$ cat src/rtl/carfield_mailbox_responder.sv
// Dual-port register-bus mailbox: two opposite-direction message FIFOs, one
// access FSM per port, and level interrupts flagging pending inbound messages.

package carfield_mailbox_pkg;
  typedef struct packed {
    logic [31:0] addr;
    logic        write;
    logic [31:0] wdata;
    logic [3:0]  wstrb;
    logic        valid;
  } carfield_a32_d32_reg_req_t;

  typedef struct packed {
    logic [31:0] rdata;
    logic        error;
    logic        ready;
  } carfield_a32_d32_reg_rsp_t;
endpackage

module carfield_mailbox_fifo #(
  parameter int unsigned Depth = 4,
  parameter int unsigned PtrW  = 2,
  parameter int unsigned LvlW  = 3
) (
  input  logic            clk_i,
  input  logic            rst_ni,
  input  logic            push,
  input  logic [31:0]     push_data,
  input  logic            pop,
  input  logic            flush,
  output logic            full,
  output logic            empty,
  output logic [LvlW-1:0] level,
  output logic [31:0]     head,
  output logic            empty_next
);
  logic [31:0]     mem [Depth];
  logic [PtrW-1:0] wptr;
  logic [PtrW-1:0] rptr;
  logic [LvlW-1:0] level_next;

  assign full  = (level == LvlW'(Depth));
  assign empty = (level == '0);
  assign head  = mem[rptr];

  // Ports only raise push when not full and pop when not empty.
  always_comb begin
    level_next = level;
    if (flush)             level_next = '0;
    else if (push && !pop) level_next = level + LvlW'(1);
    else if (pop && !push) level_next = level - LvlW'(1);
  end

  assign empty_next = (level_next == '0);

  always_ff @(posedge clk_i or negedge rst_ni) begin
    if (!rst_ni) begin
      wptr  <= '0;
      rptr  <= '0;
      level <= '0;
    end else begin
      level <= level_next;
      if (flush) begin
        wptr <= '0;
        rptr <= '0;
      end else begin
        if (push) wptr <= wptr + PtrW'(1);
        if (pop)  rptr <= rptr + PtrW'(1);
      end
    end
  end

  always_ff @(posedge clk_i) begin
    if (push && !flush) mem[wptr] <= push_data;
  end
endmodule

// state | meaning
// IDLE  | waiting for valid; decode and commit side effects on the valid cycle
// RESP  | ready high for one cycle with rdata/error, then back to IDLE
module carfield_mailbox_port #(
  parameter int unsigned LvlW = 3
) (
  input  logic            clk_i,
  input  logic            rst_ni,
  input  logic            req_valid,
  input  logic            req_write,
  input  logic [2:0]      req_offset,
  input  logic [1:0]      req_ctrl,
  input  logic [3:0]      req_wstrb,
  output logic            rsp_ready,
  output logic [31:0]     rsp_rdata,
  output logic            rsp_error,
  input  logic            tx_full,
  input  logic [LvlW-1:0] tx_level,
  input  logic            rx_empty,
  input  logic [LvlW-1:0] rx_level,
  input  logic [31:0]     rx_head,
  input  logic            rx_empty_next,
  output logic            tx_push,
  output logic            rx_pop,
  output logic            rx_flush,
  output logic            irq
);
  typedef enum logic {IDLE, RESP} state_e;

  state_e      state;
  logic        commit;
  logic        irq_en;
  logic        irq_en_we;
  logic        irq_en_next;
  logic        rd_error;
  logic [31:0] rd_data;
  logic [31:0] status;

  assign commit = (state == IDLE) && req_valid;

  always_comb begin
    status             = '0;
    status[0]          = rx_empty;
    status[1]          = tx_full;
    status[8 +: LvlW]  = rx_level;
    status[16 +: LvlW] = tx_level;
  end

  always_comb begin
    tx_push   = 1'b0;
    rx_pop    = 1'b0;
    rx_flush  = 1'b0;
    irq_en_we = 1'b0;
    rd_data   = '0;
    rd_error  = 1'b0;
    case (req_offset)
      3'd0: begin
        if (req_write) begin
          if (req_wstrb == 4'hF && !tx_full) tx_push = commit;
          else rd_error = 1'b1;
        end
      end
      3'd1: begin
        if (req_write || rx_empty) begin
          rd_error = 1'b1;
        end else begin
          rx_pop  = commit;
          rd_data = rx_head;
        end
      end
      3'd2: begin
        if (req_write) rd_error = 1'b1;
        else rd_data = status;
      end
      3'd3: begin
        if (req_write) begin
          if (req_wstrb[0]) begin
            irq_en_we = commit;
            rx_flush  = commit & req_ctrl[1];
          end
        end else begin
          rd_data = {31'd0, irq_en};
        end
      end
      default: rd_error = 1'b1;
    endcase
  end

  assign irq_en_next = irq_en_we ? req_ctrl[0] : irq_en;

  // Interrupt is built from next-cycle occupancy so it tracks the FIFO level.
  always_ff @(posedge clk_i or negedge rst_ni) begin
    if (!rst_ni) begin
      state     <= IDLE;
      rsp_ready <= 1'b0;
      rsp_rdata <= '0;
      rsp_error <= 1'b0;
      irq_en    <= 1'b0;
      irq       <= 1'b0;
    end else begin
      irq_en <= irq_en_next;
      irq    <= irq_en_next & ~rx_empty_next;
      case (state)
        IDLE: begin
          if (req_valid) begin
            state     <= RESP;
            rsp_ready <= 1'b1;
            rsp_rdata <= rd_data;
            rsp_error <= rd_error;
          end
        end
        RESP: begin
          state     <= IDLE;
          rsp_ready <= 1'b0;
          rsp_rdata <= '0;
          rsp_error <= 1'b0;
        end
      endcase
    end
  end
endmodule

module carfield_mailbox_responder #(
  parameter int unsigned Depth = 4,
  parameter type reg_req_t = carfield_mailbox_pkg::carfield_a32_d32_reg_req_t,
  parameter type reg_rsp_t = carfield_mailbox_pkg::carfield_a32_d32_reg_rsp_t
) (
  input  logic     clk_i,
  input  logic     rst_ni,
  input  reg_req_t a_reg_req_i,
  output reg_rsp_t a_reg_rsp_o,
  input  reg_req_t b_reg_req_i,
  output reg_rsp_t b_reg_rsp_o,
  output logic     a_irq_o,
  output logic     b_irq_o
);
  localparam int unsigned PtrW = $clog2(Depth);
  localparam int unsigned LvlW = PtrW + 1;

  logic            ab_push, ab_pop, ab_flush, ab_full, ab_empty, ab_empty_next;
  logic            ba_push, ba_pop, ba_flush, ba_full, ba_empty, ba_empty_next;
  logic [LvlW-1:0] ab_level, ba_level;
  logic [31:0]     ab_head, ba_head;
  logic            a_ready, a_error, b_ready, b_error;
  logic [31:0]     a_rdata, b_rdata;
  logic            unused_addr_bits;

  assign unused_addr_bits = ^{a_reg_req_i.addr[31:5], a_reg_req_i.addr[1:0],
                              b_reg_req_i.addr[31:5], b_reg_req_i.addr[1:0]};

  carfield_mailbox_fifo #(.Depth(Depth), .PtrW(PtrW), .LvlW(LvlW)) u_fifo_ab (
    .clk_i      (clk_i),
    .rst_ni     (rst_ni),
    .push       (ab_push),
    .push_data  (a_reg_req_i.wdata),
    .pop        (ab_pop),
    .flush      (ab_flush),
    .full       (ab_full),
    .empty      (ab_empty),
    .level      (ab_level),
    .head       (ab_head),
    .empty_next (ab_empty_next)
  );

  carfield_mailbox_fifo #(.Depth(Depth), .PtrW(PtrW), .LvlW(LvlW)) u_fifo_ba (
    .clk_i      (clk_i),
    .rst_ni     (rst_ni),
    .push       (ba_push),
    .push_data  (b_reg_req_i.wdata),
    .pop        (ba_pop),
    .flush      (ba_flush),
    .full       (ba_full),
    .empty      (ba_empty),
    .level      (ba_level),
    .head       (ba_head),
    .empty_next (ba_empty_next)
  );

  carfield_mailbox_port #(.LvlW(LvlW)) u_port_a (
    .clk_i         (clk_i),
    .rst_ni        (rst_ni),
    .req_valid     (a_reg_req_i.valid),
    .req_write     (a_reg_req_i.write),
    .req_offset    (a_reg_req_i.addr[4:2]),
    .req_ctrl      (a_reg_req_i.wdata[1:0]),
    .req_wstrb     (a_reg_req_i.wstrb),
    .rsp_ready     (a_ready),
    .rsp_rdata     (a_rdata),
    .rsp_error     (a_error),
    .tx_full       (ab_full),
    .tx_level      (ab_level),
    .rx_empty      (ba_empty),
    .rx_level      (ba_level),
    .rx_head       (ba_head),
    .rx_empty_next (ba_empty_next),
    .tx_push       (ab_push),
    .rx_pop        (ba_pop),
    .rx_flush      (ba_flush),
    .irq           (a_irq_o)
  );

  carfield_mailbox_port #(.LvlW(LvlW)) u_port_b (
    .clk_i         (clk_i),
    .rst_ni        (rst_ni),
    .req_valid     (b_reg_req_i.valid),
    .req_write     (b_reg_req_i.write),
    .req_offset    (b_reg_req_i.addr[4:2]),
    .req_ctrl      (b_reg_req_i.wdata[1:0]),
    .req_wstrb     (b_reg_req_i.wstrb),
    .rsp_ready     (b_ready),
    .rsp_rdata     (b_rdata),
    .rsp_error     (b_error),
    .tx_full       (ba_full),
    .tx_level      (ba_level),
    .rx_empty      (ab_empty),
    .rx_level      (ab_level),
    .rx_head       (ab_head),
    .rx_empty_next (ab_empty_next),
    .tx_push       (ba_push),
    .rx_pop        (ab_pop),
    .rx_flush      (ab_flush),
    .irq           (b_irq_o)
  );

  always_comb begin
    a_reg_rsp_o       = '0;
    a_reg_rsp_o.rdata = a_rdata;
    a_reg_rsp_o.error = a_error;
    a_reg_rsp_o.ready = a_ready;
    b_reg_rsp_o       = '0;
    b_reg_rsp_o.rdata = b_rdata;
    b_reg_rsp_o.error = b_error;
    b_reg_rsp_o.ready = b_ready;
  end
endmodule
$ cat config.mk
export PLATFORM = ihp-sg13g2
export DESIGN_NAME = carfield_mailbox_responder
export DESIGN_NICKNAME = d
export VERILOG_FILES = /design/src/rtl/carfield_mailbox_responder.sv
export SDC_FILE = /design/constraint.sdc
export NUM_CORES = 1
export LEC_CHECK = 0
export BUFFER_PORTS_ARGS = -buffer_cell sg13g2_buf_4
export CAP_MARGIN = 40
export CORE_MARGIN = 17
export CORE_UTILIZATION = 62
export DETAILED_ROUTE_END_ITERATION = 6
export GPL_ROUTABILITY_DRIVEN = 0
export PLACE_DENSITY = 0.88
export SYNTH_ARGS = -nofsm -noshare
export SYNTH_HDL_FRONTEND = slang
export SYNTH_SLANG_ARGS = --single-unit
$ cat constraint.sdc
create_clock -name clk_i -period 3.4 [get_ports clk_i]
set_input_delay 0.85 -clock clk_i [delete_from_list [all_inputs] [get_ports clk_i]]
set_output_delay 0.85 -clock clk_i [all_outputs]
set_load 0.03 [all_outputs]
# Word-level counts from Yosys, hierarchy flattened
# Memories as Yosys holds them, arrays and structs flattened.
# Index checks and enable logic that the tools add are counted.
# Widths: inputs -> output; s select.
[totals] romBits=0 ramBits=256 wordCells=154 latchBits=0 memories=2 ff_bits=88
[memory_table] name="u_fifo_ab.mem" words=4 word_bits=32 read_ports=1 rd_ports_with_merged_regs=0 write_ports=1 line_no="37" text="logic [31:0] mem [Depth];"
[memory_table] name="u_fifo_ba.mem" words=4 word_bits=32 read_ports=1 rd_ports_with_merged_regs=0 write_ports=1 line_no="37"
[classes] order_cmp=0 shifts=0 mux=76 bitwise=8 div_mod_pow=0 n_mul=0 eq_ne=12 n_reduce_logical=30 addsub=8
[op_table] op="$pmux 32 s3" n=2
[op_table] op="$mux 32" n=4
[op_table] op="$pmux 32 s2" n=2
[op_table] op="$mux 1" n=44
[op_table] op="$mux 19" n=2
[op_table] op="$logic_not 3->1" n=6
[op_table] op="$mux 3" n=6
[op_table] op="$mux 2" n=8
[op_table] op="$eq 3x2->1 const B" n=4
[op_table] op="$pmux 1 s2" n=6
[op_table] op="$logic_and 1x1->1" n=10
[op_table] op="$add 2x1->2 const B" n=4
[op_table] op="$eq 4x4->1 const B" n=2
[op_table] op="$logic_not 1->1" n=8
[op_table] op="$pmux 1 s4" n=2
[op_table] op="$reduce_bool 2->1" n=4
[op_table] op="$add 3x1->3 const B" n=2
[op_table] op="$eq 3x1->1 const B" n=2
[op_table] op="$eq 3x3->1 const B" n=2
[op_table] op="$sub 3x1->3 const B" n=2
[op_table] op="$and 1x1->1" n=4
[op_table] op="$ne 2x2->1 const B" n=2
[op_table] op="$not 1->1" n=4
[op_table] op="$logic_or 1x1->1" n=2

# Depth between registers and ports, before layout
# Gate-level depths: netlist of the first run.
[depth] word_depth=14 depth_mapped=9

# Modules after synthesis
# From an unflattened synthesis of the first run, not the netlist that was laid out.
[hier_totals] cells_unflattened=1100 area_unflattened_um2=28946.9
[by_module_without_submodules] mod="carfield_mailbox_fifo" area_each_um2=11062.4 cells_each=364 instances=2
[by_module_without_submodules] mod="carfield_mailbox_port" area_each_um2=3396.6 cells_each=184 instances=2
[by_module_without_submodules] mod="carfield_mailbox_responder" area_each_um2=29.0 cells_each=4 instances=1

# Worst setup path before layout of the first run
# OpenSTA, ideal clock, no wires.
[synth_path] path_type="input-to-reg" start="in b_reg_req_i[41] (netlist name)" end="mem u_fifo_ba.mem[3][10]" path_buffers=3 arrival_ns=1.947 setup_time_ns=0.122 cell_stages=7 path_slack_ns=1.331 cell_sequence="buf_8 > or2_1 > or4_1 > buf_4 > nor4_2 > buf_8 > mux2_1"
[synth_between] elab_chain_len=5
[synth_rtl] element="start, declared" line_no="209" text="input reg_req_t b_reg_req_i,"
[synth_rtl] element="$logic_not 3->1" line_no="133" text="case (req_offset)"
[synth_rtl] element="$mux 1" line_no="133"
[synth_rtl] element="$logic_and 1x1->1" line_no="74" text="if (push && !flush) mem[wptr] <= push_data;"
[synth_rtl] element="$mux 1" line_no="74"
[synth_rtl] element="$mux 1 (implied by the code)" line_no="74"
[synth_rtl] element="end, declared" line_no="37"
# Every way passes these cells.

# Final worst setup path of the first run
[layout_path] start="in a_reg_req_i[1] (netlist name)" end="mem u_fifo_ab.mem[3][15]"
[layout_between] elab_chain_len=8
[layout_rtl] element="start, declared" line_no="207" text="input reg_req_t a_reg_req_i,"
[layout_rtl] element="$eq 4x4->1" line_no="136" text="if (req_wstrb == 4'hF && !tx_full) tx_push = commit;"
[layout_rtl] element="$logic_and 1x1->1" line_no="136"
[layout_rtl] element="$mux 1" line_no="136"
[layout_rtl] element="$mux 1" line_no="135" text="if (req_write) begin"
[layout_rtl] element="$mux 1" line_no="133"
[layout_rtl] element="$logic_and 1x1->1" line_no="74"
[layout_rtl] element="$mux 1" line_no="74"
[layout_rtl] element="$mux 1 (implied by the code)" line_no="74"
[layout_rtl] element="end, declared" line_no="37"
# Every way passes these cells.

==> Implementation_results.wiki, run 1 <==
{| class="wikitable"
! Metric !! Value
|-
| Area Overhead vs Synth || 21.7%
|-
| Netlist area before placement || 27800 µm²
|-
| Detail-routed net length per standard cell || 32.5 µm
|-
| Detailed Route WL || 49.2 mm
|-
| Final Skew || 0.0104 ns
|-
| DRC Markers || 0
|-
| Clock sink total || 344
|-
| Critical hold path startpoint || u_port_b.rsp_rdata[10]
|-
| Worst Setup Start Kind || primary input
|-
| Initial antenna violation count || 0
|-
| Number of failing setup endpoints in the final timing report || 0
|-
| Post-CTS resize count || 0
|-
| Crit path DAT || 2.70 ns
|-
| Data required, critical path || 3.59 ns
|-
| DRT antenna net count || 0
|-
| Endpoint of the worst-slack reg-to-reg timing path || u_fifo_ab.mem[3][15]
|-
| Number of well taps || 0
|-
| Minimum hold slack || 0.286 ns
|-
| Clock slew seen by the registers of the worst setup and hold paths || 0.03 ns
|-
| Sum of Metal4 wire segment lengths after detailed routing || 1.04 mm
|-
| Initial cell density of the core || 63.4%
|-
| Max Buffers Root-to-Sink || 3
|-
| Portion of netlist area occupied by mux cells || 25.6%
|-
| Via count of the first global-routing pass || 9929
|-
| Pins over their fanout limit || 0
|-
| Hold buffers post-CTS || 0
|-
| Die span in y || 246 µm
|-
| Port Buffers || 153
|-
| Gate Count Post-Synth || 1039
|-
| Run status || finished, final reports clean
|-
| Number of top-level design ports || 212
|-
| Cell Rows || 55
|-
| Total routed wire length on the Metal2 layer || 29.0 mm
|-
| Part of the cycle the worst path needs || 73.8%
|-
| Flip-flop and latch count after synthesis || 344
|-
| Sequential fraction of the synthesis area || 60.5%
|-
| Wire length of the first global-routing pass || 75.6 mm
|-
| Mean cell area of the mapped netlist || 26.8 µm²
|-
| Estimated wirelength of the detail-placed design || 36.5 mm
|-
| Initial DRC Count || 409
|-
| Num CTS Buffers || 52
|-
| Count of unique library cells instantiated by Yosys || 36
|-
| Min-Delay Path Class || register to register
|-
| Core ar. || 43900 µm²
|-
| Share of post-route cells with drive strength above 1 || 15.6%
|-
| Largest fanout on the critical path || 8
|-
| Critical register-to-register path startpoint || u_port_a.state
|-
| Clock latency reported for the late side of the worst-skew pair || 0.31 ns
|-
| Full die area || 60500 µm²
|-
| Buffer cell driving the clock tree root || sg13g2_buf_8
|-
| Gr ovfl total || 0
|-
| Largest net degree at the start of global routing || 9
|-
| Worst Hold Endpoint || u_port_b.rsp_rdata[10]
|-
| Fillcell total || 1527
|-
| Worst-Margin Slew || 0.921 ns
|-
| Reg2reg setup slack || 1.30 ns
|-
| Worst relative slew slack || 63.3%
|-
| Worst supply voltage drop on vdd || 0.00339 V
|-
| XOR/XNOR share of the synthesized area || 0.469%
|-
| Detailed-routing iteration count for the pre-antenna-repair pass || 4
|-
| Top achievable clock speed || 0.399 GHz
|-
| Die width || 246 µm
|-
| Register-to-Register Path Depth || 7
|-
| Power per cell area || 280 nW/µm²
|-
| Static power due to leakage || 903 nW
|-
| Post-CTS Setup Repair Bufs || 0
|-
| Final net count || 1653
|-
| Min cycle time layout || 2.51 ns
|-
| H-tree Lvls || 3
|-
| Vias after detailed routing || 9300
|-
| Most area-consuming cells after synthesis || sg13g2_dfrbpq_1 61%, sg13g2_mux2_1 17%, sg13g2_mux4_1 8.8%
|-
| Final-report max-slew violation count || 0
|-
| Clock tree from TritonCTS || done
|-
| Synth area leader || sg13g2_dfrbpq_1
|-
| Total GRT Usage || 10.6%
|-
| Worst hold stages || 2
|-
| Routed wire length on Metal3 || 19.2 mm
|-
| Setup repair after global routing missed its margin || no
|-
| Final count of hold timing violations || 0
|-
| Count of yosys warnings during synthesis || 1
|-
| Vias per cell || 6.14
|-
| Compound-cell area share of the yosys netlist || 3.67%
|-
| Worst Path Class, Setup || primary input to register
|-
| Total negative slack for setup checks || 0 ns
|-
| Critical path endpoint category || register
|-
| Combinational family with the most area after synthesis || multiplexers
|-
| Area fraction of the dominant cell type after synthesis || 60.5%
|-
| Number of violations of the max-capacitance limit || 0
|-
| Simple-Gate Fraction of Synth Area || 4.42%
|-
| Ant diodes || 0
|}
==> worst max-delay path, cell delays in order <==
cell,delay (ns)
sg13g2_buf_4,0.07
sg13g2_nand4_1,0.12
sg13g2_nor3_2,0.15
sg13g2_nand3_1,0.39
sg13g2_nor4_2,0.44
sg13g2_buf_2,0.26
sg13g2_buf_1,0.21
sg13g2_mux2_1,0.20
==> cell type report <==
type / instances / area [µm²] / share of cell area, %
tie: 256 / 1860 / 5.48
timing repair buffer: 247 / 2940 / 8.68
sequential: 344 / 16900 / 49.7
clock buffer: 57 / 2390 / 7.05
multi-input combinational: 551 / 9520 / 28.1
inverter: 59 / 321 / 0.948
==> cells in the mapped netlist <==
library cell       n
sg13g2_and3_1      2
sg13g2_buf_8      26
sg13g2_tiehi       1
sg13g2_or2_1       3
sg13g2_buf_2      12
sg13g2_a21oi_1     9
sg13g2_nand2b_1   11
sg13g2_nand3b_1    2
sg13g2_buf_1      39
sg13g2_nand3_1     6
sg13g2_nand2_1    24
sg13g2_xnor2_1     5
sg13g2_mux4_1     64
sg13g2_a22oi_1    63
sg13g2_buf_16      1
sg13g2_o21ai_1    19
sg13g2_nor4_1      8
sg13g2_buf_4       6
sg13g2_nor2_2      2
sg13g2_xor2_1      4
sg13g2_or3_1       3
sg13g2_nor2b_1     3
sg13g2_and4_1      3
sg13g2_nand4_1     4
sg13g2_nor3_2      2
sg13g2_or4_1       2
sg13g2_inv_1      59
sg13g2_nand2b_2    2
sg13g2_a221oi_1    5
sg13g2_a21o_1      1
sg13g2_and2_1      4
sg13g2_nor3_1     12
sg13g2_dfrbpq_1  344
sg13g2_nor4_2      8
sg13g2_nor2_1     21
sg13g2_mux2_1    259
==> sequential cells by signal (all words and copies together) (netlist names), 2 cells and up <==
register            count
u_fifo_ab.mem         128
u_fifo_ba.mem         128
u_port_a.rsp_rdata     32
u_port_b.rsp_rdata     32
u_fifo_ab.level         3
u_fifo_ba.level         3
u_fifo_ab.rptr          2
u_fifo_ab.wptr          2
u_fifo_ba.rptr          2
u_fifo_ba.wptr          2
==> how the worst max path moves through the flow <==
| stage | start | to | slack (ns) |
|---|---|---|---|
| final | a_reg_req_i[1] | u_fifo_ab.mem[3][15] | 0.89 |
| after global routing | a_reg_req_i[1] | u_fifo_ab.mem[3][15] | 0.84 |
| after CTS | a_reg_req_i[1] | u_fifo_ab.mem[3][24] | 0.95 |
| after detailed placement | a_reg_req_i[1] | u_fifo_ab.mem[3][24] | 0.61 |
| after global placement | a_reg_req_i[1] | u_fifo_ab.mem[3][15] | 0.69 |
| after floorplan | b_reg_req_i[41] | u_fifo_ba.mem[3][10] | 1.33 |
==> report_power, final <==
part	total, mW	switching (mW)	internal, mW
registers	5.58	0.0311	5.55
clock network	3.38	1.15	2.23
logic	0.529	0.208	0.321
==> metal layers <==
layer | track usage, % | share of wire, %
Metal2 | 29.2 | 59
Metal3 | 14.7 | 39
Metal4 | 0.244 | 2.1
Metal5 | 0 | 0.077
==> metrics by stage <==
stage | cell area, µm² | total power, mW | instances | setup slack (ns) | utilization [%]
global placement | 31500 | 6.14 | 1457 | 0.692 | 71.7
global route | 33900 | 9.68 | 1514 | 0.839 | 77.2
detailed placement | 31500 | 6.14 | 1457 | 0.607 | 71.7
CTS | 33900 | 9.50 | 1514 | 0.945 | 77.2
finish | 33900 | 9.49 | 1514 | 0.892 | 77.2
floorplan | 29700 | 6.01 | 1294 | 1.33 | -
==> cells in the final DEF (no fill, tap or decap), types with 11 or more instances in the layout <==
cell	n
sg13g2_buf_4	156
sg13g2_nor2_1	21
sg13g2_tiehi	256
sg13g2_a22oi_1	63
sg13g2_dfrbpq_1	344
sg13g2_nand2b_1	11
sg13g2_nor3_1	12
sg13g2_nand2_1	24
sg13g2_inv_1	59
sg13g2_buf_16	48
sg13g2_mux2_1	259
sg13g2_o21ai_1	19
sg13g2_mux4_1	64
sg13g2_buf_1	82
==> logic make-up (layout without fill, tap and decap cells) <==
| group | Yosys count | in the layout |
|---|---|---|
| other | 1 | 256 |
| flip-flops | 344 | 344 |
| buffers and inverters | 143 | 363 |
| XOR/XNOR | 9 | 9 |
| AND/OR/NAND/NOR | 122 | 122 |
| AO/OA/AOI/OAI | 97 | 97 |
| multiplexers | 323 | 323 |
Power figures use the tool's default switching activity.
==> inputs of run 2 (changes only) <==
CORE_UTILIZATION = 57   (was 62)
PLACE_DENSITY = 0.82   (was 0.88)
clock period = 2.5 ns   (was 3.4 ns; I/O delays follow)
==> Implementation_results.wiki, run 2 (synthesized netlist as in run 1, its figures left out) <==
{| class="wikitable"
! Metric !! Value
|-
| Run status || finished, final reports clean
|-
| Top achievable clock speed || 0.530 GHz
|-
| Num CTS Buffers || 52 (unchanged)
|-
| Area Overhead vs Synth || 22.4%
|-
| Cell-by-cell trace of the critical path || buf_4, nand4_1, nor2_2, nand3_1, nor4_2, buf_1, mux2_1
|-
| Most common cell after layout, fill and taps aside || sg13g2_dfrbpq_1
|-
| Post-CTS Setup Repair Bufs || 0 (unchanged)
|-
| Reg2reg setup slack || 0.80 ns (-0.50 ns)
|-
| Number of well taps || 0 (unchanged)
|-
| Clock latency reported for the late side of the worst-skew pair || 0.32 ns (about the same)
|-
| Wire length of the first global-routing pass || 73.2 mm (-3.2%)
|-
| Core ar. || 47500 µm² (+8.1%)
|-
| Switching power || 1.88 mW (+35%)
|-
| Power per cell area || 379 nW/µm² (+35%)
|-
| Worst supply voltage drop on vdd || 0.00526 V (+55%)
|-
| Biggest registers after layout || u_fifo_ab.mem: 128 flops, u_fifo_ba.mem: 128 flops
|-
| Crit path DAT || 2.08 ns (-0.62 ns)
|-
| Pins over their fanout limit || 0 (unchanged)
|-
| Data required, critical path || 2.69 ns (-0.90 ns)
|-
| Number of failing setup endpoints in the final timing report || 0 (unchanged)
|-
| Worst Setup Start Kind || primary input
|-
| Crit-path leading delay family || simple AND/OR/NAND/NOR gates
|-
| Total negative slack for setup checks || 0 ns (unchanged)
|-
| Initial cell density of the core || 58.7% (-4.8 points)
|-
| Via count of the first global-routing pass || 9848 (-0.82%)
|-
| Seq pwr share || 58.8% (about the same)
|-
| Buffer cell driving the clock tree root || sg13g2_buf_8
|-
| Vias per cell || 5.93 (-3.5%)
|-
| H-tree Lvls || 3 (unchanged)
|-
| Estimated wirelength of the detail-placed design || 36.5 mm (-0.23%)
|-
| Clock sink total || 344 (unchanged)
|-
| Ant diodes || 0 (unchanged)
|-
| Gr ovfl total || 0 (unchanged)
|-
| Port Buffers || 153 (unchanged)
|-
| Post-CTS resize count || 0 (unchanged)
|-
| Detail-routed net length per standard cell || 31.2 µm (-4.1%)
|-
| Setup repair after global routing missed its margin || no
|-
| Final Skew || 0.0137 ns (+0.00327 ns)
|-
| Dpl ws || 0.255 ns (-0.352 ns)
|-
| Critical hold path startpoint || u_port_b.state
|-
| Power consumption || 12.9 mW (+36%)
|-
| Post-DP Area || 31700 µm² (+0.60%)
|-
| Crit path max-delay cell type || sg13g2_nor4_2
|-
| Static power due to leakage || 1110 nW (+23%)
|-
| Final-report max-slew violation count || 0 (unchanged)
|-
| Worst path buffer plus inverter count || 2 (-1)
|-
| Final net count || 1670 (+1.0%)
|-
| Full die area || 65000 µm² (+7.5%)
|-
| Hold buffers post-CTS || 0 (unchanged)
|-
| DRC Markers || 0 (unchanged)
|-
| Non-Filler Cell Area, Final || 34100 µm² (+0.56%)
|-
| Critical register-to-register path startpoint || u_port_a.state
|-
| Clock tree from TritonCTS || done
|-
| Largest fanout on the critical path || 6 (-2)
|-
| Detailed-routing iteration count for the pre-antenna-repair pass || 4 (unchanged)
|-
| Setup ws final || 0.612 ns (-0.280 ns)
|-
| Worst-Margin Slew || 0.645 ns (-0.276 ns)
|-
| Min cycle time layout || 1.89 ns
|-
| Number of top-level design ports || 212 (unchanged)
|-
| Worst Path Class, Setup || primary input to register
|-
| Worst relative slew slack || 74.3% (+11 points)
|-
| Number of violations of the max-capacitance limit || 0 (unchanged)
|-
| CP peak stage delay || 0.33 ns (-0.11 ns)
|-
| Die width || 255 µm (+3.7%)
|-
| Register-to-Register Path Depth || 8 (+1)
|-
| Vias after detailed routing || 9072 (-2.5%)
|-
| Min-Delay Path Class || register to register
|-
| Switching share of power || 14.6% (-0.051 points)
|-
| Part of the cycle the worst path needs || 75.5%
|-
| Critical path endpoint category || register
|-
| Detailed Route WL || 47.7 mm (-3.0%)
|-
| Total GRT Usage || 9.59% (-1.0 points)
|-
| Worst hold stages || 1 (-1)
|-
| Fraction of power consumed by the clock network || 35.6% (about the same)
|-
| Internal || 11.0 mW (+36%)
|-
| DRT antenna net count || 0 (unchanged)
|-
| Largest net degree at the start of global routing || 9 (unchanged)
|-
| Initial antenna violation count || 0 (unchanged)
|-
| Initial DRC Count || 378 (-7.6%)
|-
| Share of total power in combinational logic || 5.6% (about the same)
|-
| Worst Hold Endpoint || u_port_b.rsp_ready
|-
| Share of post-route cells with drive strength above 1 || 16.8% (+1.2 points)
|-
| Final count of hold timing violations || 0 (unchanged)
|-
| Endpoint of the worst-slack reg-to-reg timing path || u_fifo_ab.mem[1][6]
|-
| Most frequent cells in the layout || 344 x sg13g2_dfrbpq_1, 259 x sg13g2_mux2_1, 256 x sg13g2_tiehi
|-
| Cell Rows || 57 (+3.6%)
|-
| Clock slew seen by the registers of the worst setup and hold paths || 0.03 ns (about the same)
|-
| Max Buffers Root-to-Sink || 3 (unchanged)
|-
| Die span in y || 255 µm (+3.7%)
|}
[run 2: cell types whose count changed in the layout (fill, tap and decap cells not counted), sizes merged]
cell | before | now
buf | 304 | 321
[run 2: power groups by stage]
stage          clock network [mW]  registers (mW)  logic (mW)
2_1_floorplan                   0            7.63       0.543
3_3_place_gp                    0            7.64       0.709
3_5_place_dp                    0            7.65       0.716
4_1_cts                      4.63            7.58       0.719
5_1_grt                      4.83            7.59       0.766
6_report                     4.60            7.58       0.726
[run 2: stage by stage]
stage	hold WS, ns	instances	utilization [%]
after floorplan	0.261	1294	-
after global placement	0.278	1474	66.8
after detailed placement	0.285	1474	66.8
after CTS	0.287	1531	71.8
after global routing	0.307	1531	71.8
final	0.287	1531	71.8
[run 2: worst max-delay path by stage]
| stage | cells after the start | slack, ns | to | from |
|---|---|---|---|---|
| 2_1_floorplan | 7 | 0.66 | u_fifo_ba.mem[3][10] | b_reg_req_i[41] |
| 3_3_place_gp | 7 | 0.29 | u_fifo_ba.mem[0][17] | b_reg_req_i[4] |
| 3_5_place_dp | 7 | 0.26 | u_fifo_ba.mem[0][30] | b_reg_req_i[4] |
| 4_1_cts | 7 | 0.59 | u_fifo_ba.mem[0][17] | b_reg_req_i[4] |
| 5_1_grt | 7 | 0.50 | u_fifo_ba.mem[0][17] | b_reg_req_i[4] |
| 6_report | 7 | 0.61 | u_fifo_ba.mem[0][17] | b_reg_req_i[4] |
[run 2: routing by layer]
metal | vias to the layer above | routed length, µm | part of all wire (%) | track usage [%]
Metal1 | 4860 | - | - | -
Metal2 | 4105 | 27700 | 58 | 25.5
Metal3 | 104 | 19200 | 40 | 14.1
Metal4 | 3 | 705 | 1.5 | 0
Metal5 | - | 77 | 0.16 | 0
[run 2: cell type report]
type                            count  area (µm²)
Sequential cell                   344       16900
Fill cell                        1852       13400
Multi-Input combinational cell    551        9520
Timing Repair Buffer              264        3130
Clock buffer                       57        2390
Tie cell                          256        1860
Inverter                           59         321
==> inputs of run 3 (changes only) <==
clock period = 1.8 ns   (was 2.5 ns; I/O delays follow)
==> Implementation_results.wiki, run 3 (synthesized netlist as in run 1, its figures left out) <==
{| class="wikitable"
! Metric !! Value
|-
| Final-report max-slew violation count || 0 (unchanged)
|-
| Final Skew || 0.00435 ns (-0.00938 ns)
|-
| Part of the cycle the worst path needs || 87.5%
|-
| Initial cell density of the core || 58.7% (unchanged)
|-
| Initial antenna violation count || 0 (unchanged)
|-
| Setup repair after global routing missed its margin || no
|-
| Dpl ws || 0.0318 ns (-0.223 ns)
|-
| Placed cells || 1486 (+0.81%)
|-
| Run status || finished, final reports clean
|-
| Min cycle time layout || 1.57 ns
|-
| Core ar. || 47500 µm² (unchanged)
|-
| Biggest registers after layout || u_fifo_ab.mem: 128 flops, u_fifo_ba.mem: 128 flops
|-
| Worst Path Class, Setup || register to register
|-
| Worst Hold Endpoint || u_port_a.rsp_rdata[8]
|-
| Die span in y || 255 µm (unchanged)
|-
| Pins over their fanout limit || 0 (unchanged)
|-
| Total GRT Usage || 9.92% (+0.33 points)
|-
| Final net count || 1682 (+0.72%)
|-
| Number of top-level design ports || 212 (unchanged)
|-
| Largest fanout on the critical path || 8 (+2)
|-
| Worst Setup Start Kind || register
|-
| Hold buffers post-CTS || 0 (unchanged)
|-
| Area Overhead vs Synth || 24.8%
|-
| Vias after detailed routing || 9312 (+2.6%)
|-
| Crit path DAT || 1.77 ns (-0.31 ns)
|-
| Post-CTS Setup Repair Bufs || 0 (unchanged)
|-
| Port Buffers || 153 (unchanged)
|-
| Estimated wirelength of the detail-placed design || 37.5 mm (+2.9%)
|-
| Worst relative slew slack || 83.1% (+8.8 points)
|-
| Initial DRC Count || 451 (+19%)
|-
| Max Buffers Root-to-Sink || 3 (unchanged)
|-
| Cell Rows || 57 (unchanged)
|-
| Global routing Metal3 resource utilization || 14.5% (+0.38 points)
|-
| Wire length of the first global-routing pass || 75.5 mm (+3.3%)
|-
| Minimum hold slack || 0.288 ns (+0.00133 ns)
|-
| Post-CTS resize count || 0 (unchanged)
|-
| Clock tree from TritonCTS || done
|-
| Largest net degree at the start of global routing || 9 (unchanged)
|-
| Number of well taps || 0 (unchanged)
|-
| Number of violations of the max-capacitance limit || 0 (unchanged)
|-
| Data required, critical path || 1.99 ns (-0.70 ns)
|-
| Clock latency reported for the late side of the worst-skew pair || 0.32 ns (about the same)
|-
| Detail-routed net length per standard cell || 31.9 µm (+2.4%)
|-
| Most frequent cells in the layout || 344 x sg13g2_dfrbpq_1, 259 x sg13g2_mux2_1, 256 x sg13g2_tiehi
|-
| Post-DP Area || 32400 µm² (+2.1%)
|-
| Vias per cell || 6.03 (+1.8%)
|-
| Min-Delay Path Class || register to register
|-
| H-tree Lvls || 3 (unchanged)
|-
| DRT antenna net count || 0 (unchanged)
|-
| Buffer cell driving the clock tree root || sg13g2_buf_8
|-
| Non-Filler Cell Area, Final || 34800 µm² (+2.0%)
|-
| Via count of the first global-routing pass || 10226 (+3.8%)
|-
| Register-to-Register Path Depth || 7 (-1)
|-
| Power per cell area || 516 nW/µm² (+36%)
|-
| Detailed-routing iteration count for the pre-antenna-repair pass || 5 (+1)
|-
| Critical hold path startpoint || u_port_a.rsp_rdata[8]
|-
| Total negative slack for setup checks || 0 ns (unchanged)
|-
| Global Route Metal2 Usage || 26.4% (+0.89 points)
|-
| Full die area || 65000 µm² (unchanged)
|-
| Number of failing setup endpoints in the final timing report || 0 (unchanged)
|-
| Share of post-route cells with drive strength above 1 || 19.2% (+2.4 points)
|-
| Gr ovfl total || 0 (unchanged)
|-
| Non-filler cells in the finished layout || 1543 (+0.78%)
|-
| Power consumption || 17.9 mW (+39%)
|-
| Worst supply voltage drop on vdd || 0.0124 V (+140%)
|-
| Critical register-to-register path startpoint || u_fifo_ab.level[2]
|-
| Final count of hold timing violations || 0 (unchanged)
|-
| Endpoint of the worst-slack reg-to-reg timing path || u_fifo_ab.mem[0][2]
|-
| Ant diodes || 0 (unchanged)
|-
| Most common cell after layout, fill and taps aside || sg13g2_dfrbpq_1
|-
| DRC Markers || 0 (unchanged)
|-
| Reg2reg setup slack || 0.23 ns (-0.57 ns)
|-
| Top achievable clock speed || 0.635 GHz
|-
| Detailed Route WL || 49.3 mm (+3.2%)
|-
| Clock sink total || 344 (unchanged)
|-
| Setup ws final || 0.226 ns (-0.387 ns)
|-
| Num CTS Buffers || 52 (unchanged)
|-
| Die width || 255 µm (unchanged)
|-
| Layout Utilization || 73.2% (+1.4 points)
|-
| Clock slew seen by the registers of the worst setup and hold paths || 0.03 ns (about the same)
|-
| Most used routing layer || Metal2
|-
| Worst-Margin Slew || 0.424 ns (-0.221 ns)
|-
| Routing usage on Metal4 || 0.133% (+0.13 points)
|-
| Static power due to leakage || 1090 nW (-1.1%)
|-
| Worst hold stages || 2 (+1)
|-
| Critical path endpoint category || register
|}
[run 3: how the worst max path moves through the flow]
stage | slack [ns] | to | start
floorplan | 0.13 | u_fifo_ba.mem[3][10] | b_reg_req_i[41]
finish | 0.23 | u_fifo_ab.mem[0][2] | u_fifo_ab.level[2]
global placement | 0.03 | u_fifo_ba.mem[3][30] | b_reg_req_i[4]
global route | 0.13 | u_fifo_ab.mem[0][4] | u_fifo_ab.level[2]
detailed placement | 0.03 | u_fifo_ab.mem[0][4] | a_reg_req_i[1]
CTS | 0.23 | u_fifo_ab.mem[0][4] | u_fifo_ab.level[2]
[run 3: per-layer routing]
layer | up-vias | wire (µm)
Metal1 | 4882 | -
Metal2 | 4323 | 28900
Metal3 | 107 | 19700
Metal4 | 0 | 714
Metal5 | - | 0
[run 3: final cells by class]
class,instances,area (µm²)
Clock buffer,57,2390
Timing Repair Buffer,276,3810
Sequential cell,344,16900
Multi-Input combinational cell,551,9520
Inverter,59,321
Tie cell,256,1860
Fill cell,1794,12700
[run 3: critical path, stage by stage, from the launching register on]
cell and delay, ns:
sg13g2_dfrbpq_1 0.27, sg13g2_nand2b_1 0.15, sg13g2_nand2b_1 0.16, sg13g2_nand3_1 0.08, sg13g2_buf_4 0.13, sg13g2_or4_1 0.26
sg13g2_buf_4 0.23, sg13g2_mux2_1 0.18
[run 3: where the power goes]
group | internal (mW) | total (mW) | switching, mW
registers | 10.5 | 10.5 | 0.0563
logic | 0.620 | 1.02 | 0.398
clock network | 4.22 | 6.39 | 2.17
total | 15.3 | 17.9 | 2.62
